File: config.mk
export PLATFORM = asap7
export DESIGN_NAME = z80_mem_store_seq_flat
export DESIGN_NICKNAME = d
export VERILOG_FILES = /design/src/rtl/z80_mem_store_seq_if.sv /design/src/rtl/z80_mem_store_seq.sv /design/src/flat_wrapper.sv
export SDC_FILE = /design/constraint.sdc
export NUM_CORES = 1
export LEC_CHECK = 0
export BUFFER_PORTS_ARGS = -buffer_cell BUFx4_ASAP7_75t_R
export CORE_MARGIN = 2
export CORE_UTILIZATION = 35
export CORNER = BC
export DETAILED_ROUTE_END_ITERATION = 16
export SLEW_MARGIN = 10
export SYNTH_ARGS = -nofsm -noshare
export SYNTH_HDL_FRONTEND = slang
export SYNTH_SLANG_ARGS = --single-unit
File: constraint.sdc
# times in ps, capacitances in fF
create_clock -name clk -period 280 [get_ports clk]
set_input_delay 42 -clock clk [delete_from_list [all_inputs] [get_ports clk]]
set_output_delay 42 -clock clk [all_outputs]
set_load 1 [all_outputs]
File: src/rtl/z80_mem_store_seq_if.sv
// Byte-wide memory write port between the store sequencer and the memory bus.
interface z80_mem_store_seq_if #(
    parameter int ADDR_W = 16
);
    logic [ADDR_W-1:0] mem_addr;
    logic [7:0]        mem_wdata;
    logic              mem_wr;
    logic              mem_wait;

    modport master (
        output mem_addr,
        output mem_wdata,
        output mem_wr,
        input  mem_wait
    );

    modport slave (
        input  mem_addr,
        input  mem_wdata,
        input  mem_wr,
        output mem_wait
    );
endinterface

File: src/rtl/z80_mem_store_seq.sv
// Multi-byte store sequencer: writes a 1..MAX_BYTES register value one byte per
// bus cycle (ADDR then STROBE), little-endian by default, honouring bus WAIT.
module z80_mem_store_seq #(
    parameter int MAX_BYTES = 4,
    parameter int ADDR_W    = 16,
    parameter int CNT_W     = 3
) (
    input  logic                   clk,
    input  logic                   reset,
    input  logic                   start,
    input  logic [CNT_W-1:0]       nbytes,
    input  logic [ADDR_W-1:0]      addr,
    input  logic [8*MAX_BYTES-1:0] data,
    input  logic                   big_endian,
    z80_mem_store_seq_if.master    mem,
    output logic                   busy,
    output logic                   done,
    output logic [CNT_W-1:0]       byte_idx
);

    typedef enum logic [1:0] {
        IDLE,
        ADDR,
        STROBE,
        DONE
    } state_t;

    state_t                 state;
    state_t                 state_nx;
    logic [ADDR_W-1:0]      addr_q;
    logic [8*MAX_BYTES-1:0] data_q;
    logic                   be_q;
    logic [CNT_W-1:0]       n_q;
    logic [CNT_W-1:0]       n_in;
    logic [CNT_W-1:0]       idx_nx;
    logic                   more;
    logic                   capture;
    logic                   advance;

    // Byte lane for position idx of an n-byte value, in either byte order.
    function automatic logic [7:0] pick(
        input logic [8*MAX_BYTES-1:0] d,
        input logic                   be,
        input logic [CNT_W-1:0]       n,
        input logic [CNT_W-1:0]       idx
    );
        logic [CNT_W-1:0] k;
        logic [7:0]       r;
        k = be ? (n - idx - CNT_W'(1)) : idx;
        r = '0;
        for (int unsigned i = 0; i < MAX_BYTES; i++) begin
            if (k == CNT_W'(i)) begin
                r = d[8*i +: 8];
            end
        end
        return r;
    endfunction

    // Clamp the requested count and derive the capture/advance conditions.
    always_comb begin
        n_in    = (nbytes > CNT_W'(MAX_BYTES)) ? CNT_W'(MAX_BYTES) : nbytes;
        idx_nx  = byte_idx + CNT_W'(1);
        more    = (idx_nx < n_q);
        capture = (state == IDLE) && start;
        advance = (state == STROBE) && !mem.mem_wait && more;
    end

    // State register.
    always_ff @(posedge clk or posedge reset) begin
        if (reset) begin
            state <= IDLE;
        end else begin
            state <= state_nx;
        end
    end

    // Next-state and state-decoded outputs.
    always_comb begin
        state_nx   = state;
        mem.mem_wr = 1'b0;
        busy       = 1'b0;
        done       = 1'b0;
        unique case (state)
            IDLE: begin
                if (start) begin
                    state_nx = (n_in != '0) ? ADDR : DONE;
                end
            end
            ADDR: begin
                busy     = 1'b1;
                state_nx = STROBE;
            end
            STROBE: begin
                busy       = 1'b1;
                mem.mem_wr = 1'b1;
                if (!mem.mem_wait) begin
                    state_nx = more ? ADDR : DONE;
                end
            end
            DONE: begin
                done     = 1'b1;
                state_nx = IDLE;
            end
            default: state_nx = IDLE;
        endcase
    end

    // Request capture and per-byte bus address/data; the bus registers are loaded
    // on the edge entering ADDR so they are already valid for that byte and stay
    // held through STROBE, DONE and IDLE.
    always_ff @(posedge clk or posedge reset) begin
        if (reset) begin
            addr_q        <= '0;
            data_q        <= '0;
            be_q          <= 1'b0;
            n_q           <= '0;
            byte_idx      <= '0;
            mem.mem_addr  <= '0;
            mem.mem_wdata <= '0;
        end else if (capture) begin
            addr_q   <= addr;
            data_q   <= data;
            be_q     <= big_endian;
            n_q      <= n_in;
            byte_idx <= '0;
            if (n_in != '0) begin
                mem.mem_addr  <= addr;
                mem.mem_wdata <= pick(data, big_endian, n_in, '0);
            end
        end else if (advance) begin
            byte_idx      <= idx_nx;
            mem.mem_addr  <= addr_q + ADDR_W'(idx_nx);
            mem.mem_wdata <= pick(data_q, be_q, n_q, idx_nx);
        end
    end

endmodule

File: src/flat_wrapper.sv
// flat-port wrapper written by rule: the top's interface ports become plain ports
module z80_mem_store_seq_flat 
#(
    parameter int MAX_BYTES = 4,
    parameter int ADDR_W    = 16,
    parameter int CNT_W     = 3
)
  (clk, reset, start, nbytes, addr, data, big_endian, busy, done, byte_idx, mem_mem_addr, mem_mem_wdata, mem_mem_wr, mem_mem_wait);
  z80_mem_store_seq_if #(.ADDR_W(ADDR_W)) mem_i ();
  input  logic clk;
  input  logic reset;
  input  logic start;
  input  logic [CNT_W-1:0] nbytes;
  input  logic [ADDR_W-1:0] addr;
  input  logic [8*MAX_BYTES-1:0] data;
  input  logic big_endian;
  output logic busy;
  output logic done;
  output logic [CNT_W-1:0] byte_idx;
  output wire logic [$bits(mem_i.mem_addr)-1:0] mem_mem_addr;
  output wire logic [$bits(mem_i.mem_wdata)-1:0] mem_mem_wdata;
  output wire logic [$bits(mem_i.mem_wr)-1:0] mem_mem_wr;
  input wire logic [$bits(mem_i.mem_wait)-1:0] mem_mem_wait;
  assign mem_mem_addr = mem_i.mem_addr;
  assign mem_mem_wdata = mem_i.mem_wdata;
  assign mem_mem_wr = mem_i.mem_wr;
  assign mem_i.mem_wait = mem_mem_wait;
  z80_mem_store_seq #(.MAX_BYTES(MAX_BYTES), .ADDR_W(ADDR_W), .CNT_W(CNT_W)) u_core (.clk(clk), .reset(reset), .start(start), .nbytes(nbytes), .addr(addr), .data(data), .big_endian(big_endian), .mem(mem_i), .busy(busy), .done(done), .byte_idx(byte_idx));
endmodule
# [Yosys cells after proc, flatten, opt, wreduce, memory -nomap -nowiden]
# Index checks and enable logic that the tools add are counted.
[classes] add_sub_neg=5 mux=27 order_cmp=2 n_reduce_logical=12 n_eq_ne=12
[ops] operator="$mux 8" count=11
[ops] operator="$mux 16" count=3
[ops] operator="$add 16x3->16" count=1
[ops] operator="$mux 3" count=5
[ops] operator="$eq 3x2->1 const B" count=4
[ops] operator="$mux 2" count=4
[ops] operator="$pmux 2 s4" count=1
[ops] operator="$eq 3x1->1 const B" count=2
[ops] operator="$logic_not 3->1" count=2
[ops] operator="$ne 2x2->1 const B" count=3
[ops] operator="$sub 3x1->3 const B" count=2
[ops] operator="$eq 2x2->1 const B" count=2
[ops] operator="$reduce_and 2->1" count=2
[ops] operator="$add 3x1->3 const B" count=1
[ops] operator="$gt 3x3->1 const B" count=1
[ops] operator="$logic_and 1x1->1" count=3
[ops] operator="$lt 3x3->1" count=1
[ops] operator="$mux 1" count=3
[ops] operator="$reduce_bool 3->1" count=1
[ops] operator="$sub 3x3->3" count=1
[ops] operator="$eq 2x1->1 const B" count=1
[ops] operator="$logic_not 2->1" count=1
[ops] operator="$reduce_bool 2->1" count=1
[ops] operator="$reduce_or 2->1" count=1
[ops] operator="$logic_not 1->1" count=1
[word_totals] elab_cells=66 out_inout_bits=30 regBits=81 input_bits=56

# [Depth between registers and ports, before layout]
# Gate-level depths: netlist of the first run.
[logic_depth] word_depth=11 depth_mapped=11 mapped_depth_nobuf=10

# [Least setup slack after synthesis of the first run]
# No wires, ideal clock.
[synth_timing] kind="register to register" startpoint="register u_core.byte_idx[1]" endpoint="register, netlist name u_core.mem.mem_addr[14]" stages_incl_launch_ff=11 path_slack_ps=-15.6 arrival_time_ps=280.6 setup_ps=15.1 period_less_slack_ps=295.6 n_path_buf=1 required_ps=264.9 path_cell_list="DFFASRHQNx1 XOR2x1 FAx1 INVx1 FAx1 OR5x1 BUFx3 OR4x2 XNOR2x1 OA211x2 AOI21x1"
[synth_between] elab_chain_cells=5 elab_cells_between_ends=8 cone_classes="add/sub (2); order compare (1); mux (2); reduce/logical (3)"
[synth_rtl] item="start, declared" line="z80_mem_store_seq.sv:18" rtl="output logic [CNT_W-1:0] byte_idx"
[synth_rtl] item="start signal, assigned" line="z80_mem_store_seq.sv:131" rtl="byte_idx <= idx_nx;"
[synth_rtl] item="$add 3x1->3 (*)" line="z80_mem_store_seq.sv:62" rtl="idx_nx = byte_idx + CNT_W'(1);"
[synth_rtl] item="parallel branches: the longest is 4 deep, another holds $add 16x3->16"
# Mark *: on every way between the ends. The select of a mux whose other input is x is not followed.
# A chain may end at the register's enable or synchronous reset.

# [Worst setup path in the final report of the first run]
[layout_timing] startpoint="register u_core.byte_idx[0]" endpoint="register, netlist name u_core.mem.mem_wdata[4]"
[layout_between] elab_chain_cells=11 elab_cells_between_ends=18 cone_classes="add/sub (3); order compare (1); eq/ne (3); mux (7); reduce/logical (4)"
[layout_rtl] item="$add 3x1->3 (*)" line="z80_mem_store_seq.sv:62"
[layout_rtl] item="$sub 3x3->3" line="z80_mem_store_seq.sv:49" rtl="k = be ? (n - idx - CNT_W'(1)) : idx;"
[layout_rtl] item="$sub 3x1->3" line="z80_mem_store_seq.sv:49"
[layout_rtl] item="$mux 3" line="z80_mem_store_seq.sv:49"
[layout_rtl] item="$logic_not 3->1" line="z80_mem_store_seq.sv:52" rtl="if (k == CNT_W'(i)) begin"
[layout_rtl] item="$mux 8 (4 in series)" line="z80_mem_store_seq.sv:52"
[layout_rtl] item="$mux 8" line="z80_mem_store_seq.sv:130" rtl="end else if (advance) begin"
[layout_rtl] item="$mux 8" line="z80_mem_store_seq.sv:120" rtl="end else if (capture) begin"
# Every way passes the cells marked *; elsewhere a longest branch is shown, timed or not. The select of a mux whose other input is x is not followed.

==> results of run 1 <==
cell type report:
class | count | area, sq um
Multi-Input combinational cell | 295 | 31.7
Tie cell | 81 | 3.54
Fill cell | 944 | 101
Tap cell | 100 | 2.92
Clock buffer | 16 | 2.11
Sequential cell | 81 | 30.7
Inverter | 67 | 2.96
Timing Repair Buffer | 117 | 11.9
power breakdown:
part	switching [uW]	internal (uW)
sequential	162	765
clock	149	189
combinational	779	894
metrics by stage:
step | utilization (%) | power (uW)
3_5_place_dp | 44.7 | 2600
6_report | 46.0 | 2940
4_1_cts | 45.9 | 2940
3_3_place_gp | 44.7 | 2590
2_1_floorplan | - | 2220
5_1_grt | 46.0 | 3040
cells by family after synthesis:
group	after synthesis	share of synthesized area, %
other	1	0.0648
and+or+nand+nor	129	17.2
buffers and inverters	96	7.92
adders and majority gates	4	1.21
xor gates and xnor gates	10	2.44
AOI/OAI and AO/OA	152	25.7
DFF	81	45.5
per-layer routing:
layer / part of all wire (%) / wire length, microns / up-vias / global-route usage [%]
M3: 44 / 748 / 355 / 11.3
M7: 0 / 0 / - / 0
M2: 40 / 676 / 2930 / 14.9
M4: 9.4 / 158 / 82 / 1.93
M5: 5.9 / 100 / 4 / 2.97
M1: - / - / 1882 / -
M6: 0 / 0 / 0 / 0
layout by cell type (no fill, tap or decap), types with 3 or more instances in the layout:
| master | n |
|---|---|
| AOI211x1 | 3 |
| DFFASRHQNx1 | 81 |
| NOR2x1 | 6 |
| XOR2x2 | 3 |
| OA211x2 | 17 |
| OA21x2 | 52 |
| AO32x1 | 15 |
| AND2x2 | 5 |
| XNOR2x2 | 4 |
| OR2x2 | 28 |
| INVx1 | 65 |
| NAND2x1 | 47 |
| BUFx6f | 6 |
| AOI21x1 | 19 |
| BUFx3 | 25 |
| AND3x1 | 14 |
| AO221x1 | 19 |
| OR4x1 | 3 |
| BUFx12 | 3 |
| FAx1 | 4 |
| OR3x1 | 17 |
| BUFx4 | 94 |
| OAI21x1 | 7 |
| TIEHIx1 | 81 |
| AO21x1 | 17 |
worst max-delay path, cell delays in order, from the launching register on:
cell,delay [ps]
DFFASRHQNx1,40
BUFx3,20
XOR2x1,24
FAx1,20
INVx1,12
FAx1,46
OR3x1,31
NAND2x1,18
BUFx3,19
AO32x1,18
OA211x2,20
flip-flops by register name, summed over array words and instances (netlist names):
register	count
u_core.byte_idx	3
u_core.be_q	1
u_core.data_q	32
u_core.mem.mem_addr	16
u_core.n_q	3
u_core.addr_q	16
u_core.mem.mem_wdata	8
u_core.state	2
cell usage after synthesis, drive strengths merged, types with 2 or more instances:
| cell type | number | area (sq um) |
|---|---|---|
| XOR2 | 5 | 0.831 |
| OR2 | 28 | 2.45 |
| AND4 | 3 | 0.321 |
| OA22 | 2 | 0.292 |
| XNOR2 | 5 | 0.816 |
| AOI211 | 3 | 0.525 |
| OAI21 | 7 | 0.816 |
| OR3 | 17 | 1.49 |
| AOI21 | 19 | 2.22 |
| OR4 | 4 | 0.423 |
| NOR2 | 7 | 0.612 |
| AO21 | 17 | 1.49 |
| AND2 | 5 | 0.437 |
| AO221 | 19 | 2.77 |
| AND3 | 15 | 1.33 |
| NAND2 | 47 | 4.11 |
| DFFASRHQN | 81 | 30.7 |
| INV | 67 | 2.95 |
| AO32 | 15 | 1.75 |
| BUF | 29 | 2.41 |
| OA211 | 17 | 1.98 |
| OA21 | 52 | 5.31 |
| FA | 4 | 0.816 |
timing repair:
action / 4_1_cts / 5_1_grt
setup buffers: 1 / 2
endpoints found under the setup margin: 9 / 13
resized for setup: 1 / 1
pin swaps: 13 / 10
endpoints found under the hold margin: 0 / 0
final timing paths:
kind	startpoint	to	slack (ps)	depth (start not counted)
max	u_core.byte_idx[0]	u_core.mem.mem_wdata[4]	-3	10
min	addr[9]	u_core.addr_q[9]	12	2
max reg2reg	u_core.byte_idx[0]	u_core.mem.mem_wdata[4]	-3	10
min reg2reg	u_core.mem.mem_addr[10]	u_core.mem.mem_addr[10]	40	1
max in group asynchronous	reset	u_core.mem.mem_wdata[1]	184	3
min in group asynchronous	reset	u_core.addr_q[9]	21	2
==> impl_metrics.yaml, run 1 <==
cells_and_area:
  nets: 712
  finalInstanceArea_sq_um: 85.8
  drive_gt1_share_pct: 38.4
  finalNonFillerCells: 757
  area_growth_pct: 27.1
  insertedDiodeCount: 0
global_routing:
  grtUsageTotal_pct: 6.31
  grt_start_max_net_pins: 34
  grt_pass1_vias: 4715
  overflow: 0
  grt_pass1_wl_microns: 2570
setup_path:
  worstPathArrival_ps: 317
  startpoint_type: "flop"
  cp.required_ps: 314
  endpoint_kind: "flop"
  critPathKind: "reg2reg"
  critPathMaxFanout: 6
clock_network:
  path_clk_slew_ps: 20
  cts.sinks: 81
  numCtsBuffers: 9
  hold_buffers: 0
  htreeDepth: 3
  cts-root-buf: "BUFx4"
  cts_tree: "done"
  clock_path_buffers: 2
  insertion_delay_ps: 48
drt:
  dr.pass1.iters: 4
  ant_nets: 0
  num_vias: 5253
  vias_per_cell: 6.94
  wl_microns: 1680
  drt_iter0_markers: 106
  wire_per_inst_microns: 2.22
  drc: 0
placement:
  dpl.cell_count: 738
  io_buffers: 85
  place_area_sq_um: 83.4
  pre_cts_ws_ps: -1.56
  routabilityCongestion: 0.565
  dpl.hpwl_microns: 1280
synth:
  ys_types: 36
  ys_seq_area_share_pct: 45.5
  ys_seq_elements: 81
  async_flop_share_pct: 100
  synthFlopType: "DFFASRHQNx1"
  syn_area_sq_um: 67.5
  synthCells: 473
  ys.warnings.count: 1
  syn_avg_cell_area_sq_um: 0.143
floorplanning:
  coreArea_sq_um: 187
  dieArea_sq_um: 320
  die_h_microns: 17.9
  die-width_microns: 17.9
  rows: 50
  pin_count: 86
  floorplan.initialDensity_pct: 36.2
timing:
  slew_headroom_pct: 62.1
  slew_violations: 0
  final.setup_skew_ps: 3.18
  hold_viol_final: 0
  grt_setup_unrepaired: "true"
  fmax_mhz: 3530
  fin_tns_setup_ps: -11.8
  worstMarginPinSlew_ps: 121
  fin_crit_ps: 283
  holdWs_ps: 11.5
  setup_viol: 7
  fin_crit_sh_pct: 101
  layout_setup_ws_ps: -3.36
min_path:
  hold_class: "in2reg"
power_and_ir_drop:
  power.density_mw_per_mm2: 34200
  p_leak_uw: 0.0454
  peakVddDrop_uv: 7340
job:
  maxCapViolations: 0
status:
  failed_checks: "negative setup slack"
  status: "finished, violations left"
No activity file was read; power rests on OpenSTA's default activity.
==> run 2: changes to the inputs <==
--- a/config.mk
+++ b/config.mk
@@ -7,9 +7,10 @@
 export LEC_CHECK = 0
 export BUFFER_PORTS_ARGS = -buffer_cell BUFx4_ASAP7_75t_R
 export CORE_MARGIN = 2
-export CORE_UTILIZATION = 35
+export CORE_UTILIZATION = 52
 export CORNER = BC
 export DETAILED_ROUTE_END_ITERATION = 16
+export PLACE_DENSITY = 0.79
 export SLEW_MARGIN = 10
 export SYNTH_ARGS = -nofsm -noshare
 export SYNTH_HDL_FRONTEND = slang
==> run 2 against run 1 <==
Net effect: core utilization increased by 21 points; largest cell class unchanged; sequential cell count unchanged; register-to-register slack hardly changed; die area fell by 26%; power decreased by 1.5%; worst hold slack worse by 2.2 ps; largest power group unchanged; critical path depth unchanged; non-clock buffer count fell by 4; the run still ends with negative setup slack unresolved.
==> impl_metrics.yaml, run 2 (synthesis results as in run 1) <==
status:
  status: "finished, violations left"
  failed_checks: "negative setup slack"
setup_path:
  critPathMaxFanout: 4
  path_delay_family: "adder cells"
  worst-path-buf-inv: 3
  cp.required_ps: 315
  worstPathArrival_ps: 317
  critPathKind: "reg2reg"
  endpoint_kind: "flop"
  startpoint_type: "flop"
  max_stage_delay_ps: 45
  cp_slowest_cell: "FAx1"
  r2r_slack_ps: -2
  crit_path_cell_trace: "BUFx3 -> XOR2x1 -> FAx1 -> INVx1 -> FAx1 -> OR3x1 -> NAND2x1 -> BUFx3 -> AO32x1 -> OA211x2"
drt:
  ant_nets: 0
  wire_per_inst_microns: 2.15
  num_vias: 5248
  vias_per_cell: 7.14
  dr.pass1.iters: 4
  wl_microns: 1580
  drc: 0
  drt_iter0_markers: 186
floorplanning:
  pin_count: 86
  coreArea_sq_um: 126
  rows: 41
  floorplan.initialDensity_pct: 53.8
  dieArea_sq_um: 237
  die_h_microns: 15.4
  die-width_microns: 15.4
clock_network:
  cts.sinks: 81
  post_cts_resized: 0
  htreeDepth: 3
  cts_tree: "done"
  clock_path_buffers: 2
  cts-root-buf: "BUFx4"
  numCtsBuffers: 9
  insertion_delay_ps: 48
  path_clk_slew_ps: 18
cells_and_area:
  finalNonFillerCells: 735
  nets: 708
  final_common_cell: "BUFx4"
  final_core_util_pct: 67.4
  layout_common_cells: "BUFx4 (94), DFFASRHQNx1 (81), TIEHIx1 (81)"
  insertedDiodeCount: 0
  area_growth_pct: 25.2
  drive_gt1_share_pct: 37.8
  largestRegisters: "u_core.data_q (32), u_core.addr_q (16), u_core.mem.mem_addr (16)"
  regMostFlops: "u_core.data_q"
  largest_reg_flops: 32
timing:
  final.setup_skew_ps: 2.94
  grt_setup_unrepaired: "true"
  hold_viol_final: 0
  worstMarginPinSlew_ps: 96.1
  setup_viol: 8
  slew_violations: 0
  fin_crit_sh_pct: 101
  fin_tns_setup_ps: -7.56
  fin_crit_ps: 282
  slew_headroom_pct: 70.0
  fmax_mhz: 3550
  holdWs_ps: 9.29
  layout_setup_ws_ps: -2.00
global_routing:
  grt_pass1_wl_microns: 2470
  grt_pass1_vias: 4708
  grtUsageTotal_pct: 7.98
  overflow: 0
  grt_start_max_net_pins: 38
power_and_ir_drop:
  switching_power_uw: 1080
  pwr-share-comb_pct: 56.6
  swShare_pct: 37.4
  power.internal_uw: 1810
  p_seq_share_pct: 32.8
  peakVddDrop_uv: 7320
  power_uw: 2890
  pwr-share-clk_pct: 10.6
  p_leak_uw: 0.0447
  power.density_mw_per_mm2: 34200
placement:
  routabilityCongestion: 0.572
  dpl.hpwl_microns: 1210
  dpl.cell_count: 713
  io_buffers: 85
min_path:
  hold_class: "in2async"
job:
  maxCapViolations: 0
[run 2: repair_timing]
action	4_1_cts	5_1_grt
setup buffers	4	2
setup endpoints to repair	17	14
pin swaps	13	10
hold buffers	0	0
[run 2: cell type report]
cell class / instances / area (sq um)
sequential: 81 / 30.7
multi-input combinational: 295 / 31.7
fill: 661 / 40.9
inverter: 67 / 2.96
clock inverter: 1 / 0.0729
tie: 81 / 3.54
timing repair buffer: 113 / 11.4
tap: 82 / 2.39
clock buffer: 15 / 1.82
[run 2: path summary, 6_finish.rpt]
check,from,end,depth (start not counted)
min in group clk,data[28],u_core.data_q[28],2
hold / removal,reset,u_core.mem.mem_addr[7],2
hold reg to reg,u_core.mem.mem_addr[7],u_core.mem.mem_addr[7],1
setup / recovery,u_core.byte_idx[0],u_core.mem.mem_wdata[1],10
max in group asynchronous,reset,u_core.data_q[26],3
setup reg to reg,u_core.byte_idx[0],u_core.mem.mem_wdata[1],10
[run 2: through the flow]
step                area (sq um)  setup WS (ps)
floorplan                   71.2          -9.13
finish                      84.6          -2.00
global placement            82.2          -6.96
detailed placement          82.2          -15.0
CTS                         84.4          -3.63
global route                84.6          -15.4
[run 2: routing by layer]
metal / wire length, microns / GRT usage [%] / vias up
M7: 0 / 0 / -
M6: 0 / 0 / 0
M5: 79 / 3.06 / 0
M4: 227 / 2.55 / 73
M3: 739 / 14.8 / 444
M2: 534 / 18.9 / 2857
M1: - / - / 1874
[run 2: power by group through the flow]
stage / logic [uW] / registers (uW) / clock network, uW
global placement: 1590 / 961 / 0
detailed placement: 1610 / 965 / 0
finish: 1640 / 949 / 306
CTS: 1630 / 948 / 308
floorplan: 1300 / 918 / 0
global route: 1710 / 961 / 321
==> run 3: changes to the inputs <==
--- a/config.mk
+++ b/config.mk
@@ -7,10 +7,10 @@
 export LEC_CHECK = 0
 export BUFFER_PORTS_ARGS = -buffer_cell BUFx4_ASAP7_75t_R
 export CORE_MARGIN = 2
-export CORE_UTILIZATION = 52
+export CORE_UTILIZATION = 57
 export CORNER = BC
 export DETAILED_ROUTE_END_ITERATION = 16
-export PLACE_DENSITY = 0.79
+export PLACE_DENSITY = 0.82
 export SLEW_MARGIN = 10
 export SYNTH_ARGS = -nofsm -noshare
 export SYNTH_HDL_FRONTEND = slang
==> constraint.sdc (replaced) <==
# times in ps, capacitances in fF
create_clock -name clk -period 310 [get_ports clk]
set_input_delay 46.5 -clock clk [delete_from_list [all_inputs] [get_ports clk]]
set_output_delay 46.5 -clock clk [all_outputs]
set_load 1 [all_outputs]
==> run 3 against run 2 <==
Net effect: the run now ends clean; non-clock buffer count fell by 7; combinational power fell by 12%; cell count fell by 1.5%; die area fell by 6.5%; first-iteration DRC count rose by 1.1%; clock-buffer cell count fell by 3; register-to-register slack improved by 9.6 ps; routed wire length did not move; sequential share of layout area rose by 0.48 points; final area fell by 1.3%; global-route usage rose by 0.61 points; critical endpoint is now u_core.mem.mem_wdata[5]; largest cell class unchanged.
==> impl_metrics.yaml, run 3 (synthesis results as in run 1) <==
status:
  status: "complete, no violations"
global_routing:
  overflow: 0
  grt_pass1_wl_microns: 2500
  grt_start_max_net_pins: 50
  grtUsageTotal_pct: 8.59
  grt_pass1_vias: 4775
setup_path:
  ff2ff_path_depth: 8
  crit_path_start: "u_core.byte_idx[0]"
  startpoint_type: "flop"
  critPathKind: "reg2reg"
  r2r_slack_ps: 8
  r2r-start: "u_core.byte_idx[0]"
  worstPathArrival_ps: 337
  endpoint_kind: "flop"
  critPathMaxFanout: 10
  cp.required_ps: 345
  rr_endpoint: "u_core.mem.mem_wdata[5]"
timing:
  fmax_mhz: 3310
  fin_crit_sh_pct: 97.5
  hold_viol_final: 0
  grt_setup_unrepaired: "true"
  setup_viol: 0
  fin_crit_ps: 302
  worstMarginPinSlew_ps: 119
  final.setup_skew_ps: 3.65
  slew_headroom_pct: 62.8
  slew_violations: 0
clock_network:
  insertion_delay_ps: 49
  clock_path_buffers: 2
  path_clk_slew_ps: 19
  htreeDepth: 3
  cts.sinks: 81
  cts_tree: "done"
  cts-root-buf: "BUFx4"
  numCtsBuffers: 9
power_and_ir_drop:
  power_uw: 2550
  peakVddDrop_uv: 12700
  p_leak_uw: 0.0437
  power.density_mw_per_mm2: 30500
placement:
  place_area_sq_um: 81.6
  routabilityCongestion: 0.585
  io_buffers: 85
  dpl.hpwl_microns: 1210
cells_and_area:
  final_common_cell: "BUFx4"
  regMostFlops: "u_core.data_q"
  finalInstanceArea_sq_um: 83.5
  largest_reg_flops: 32
  area_growth_pct: 23.6
  nets: 701
  insertedDiodeCount: 0
  layout_common_cells: "BUFx4 (94), DFFASRHQNx1 (81), TIEHIx1 (81)"
  drive_gt1_share_pct: 37.3
  largestRegisters: "u_core.data_q (32), u_core.addr_q (16), u_core.mem.mem_addr (16)"
drt:
  vias_per_cell: 7.17
  num_vias: 5190
  ant_nets: 0
  m3WireLength_microns: 744
  dr_wl_m4_microns: 249
  wl_m2_microns: 504
  drt_iter0_markers: 188
  dr.pass1.iters: 4
  wire_per_inst_microns: 2.18
  drc: 0
  wl_microns: 1580
floorplanning:
  coreArea_sq_um: 114
  die_h_microns: 14.9
  dieArea_sq_um: 222
  rows: 39
  die-width_microns: 14.9
  pin_count: 86
  floorplan.initialDensity_pct: 59.4
min_path:
  min_to: "u_core.addr_q[2]"
  hold_class: "in2reg"
  holdPathStages: 3
  min-delay-start: "addr[2]"
job:
  maxCapViolations: 0
run 3: where the power goes:
group	internal, uW	switching, uW	leakage, uW
clock	110	141	0.00126
combinational	763	674	0.0326
sequential	691	169	0.00986
run 3: layout make-up:
class                      count  area, sq um
multi-input combinational    295         31.6
tie                           81         3.54
timing repair buffer         106         10.7
fill                         614         30.2
sequential                    81         30.7
tap                           78         2.27
clock buffer                  12         1.34
clock inverter                 4        0.321
inverter                      67         2.96
run 3: critical path, stage by stage (launching register included):
cell and delay (ps):
DFFASRHQNx1 61, BUFx3 24, NOR3x1 13, NOR2x1 24, FAx1 53, OR3x1 31
NAND2x1 28, AO221x1 32, OA211x2 19
run 3: worst max path at each step:
stage / endpoint / slack [ps] / cells after the start
6_report: u_core.mem.mem_wdata[5] / 8 / 8
5_1_grt: u_core.mem.mem_wdata[5] / -4 / 8
4_1_cts: u_core.mem.mem_addr[14] / 3 / 9
3_5_place_dp: u_core.mem.mem_addr[14] / 7 / 9
3_3_place_gp: u_core.mem.mem_addr[14] / 11 / 9
2_1_floorplan: u_core.mem.mem_addr[14] / 14 / 10
run 3: metrics by stage:
step	instances	setup TNS, ps	hold slack, ps	utilization [%]	setup slack (ps)
final	724	0	15.9	73.4	7.64
after global routing	724	-8.70	13.6	73.4	-4.42
after CTS	722	0	16.2	73.2	3.23
after detailed placement	706	0	39.8	71.8	7.10
after global placement	706	0	39.3	71.8	11.0
after floorplan	553	0	38.0	-	14.4
run 3: what timing repair did:
action                     CTS  global route
setup endpoints to repair    0             9
hold buffers                 0             0
gates resized for setup      0             1
setup buffers                0             2
run 3: layer usage:
layer	up-vias	track usage (%)	part of all wire, %
M6	0	0	0
M1	1861	-	-
M3	454	16.4	47
M7	-	0	0
M2	2803	19.2	32
M4	72	3.35	16
M5	0	3.27	5.2
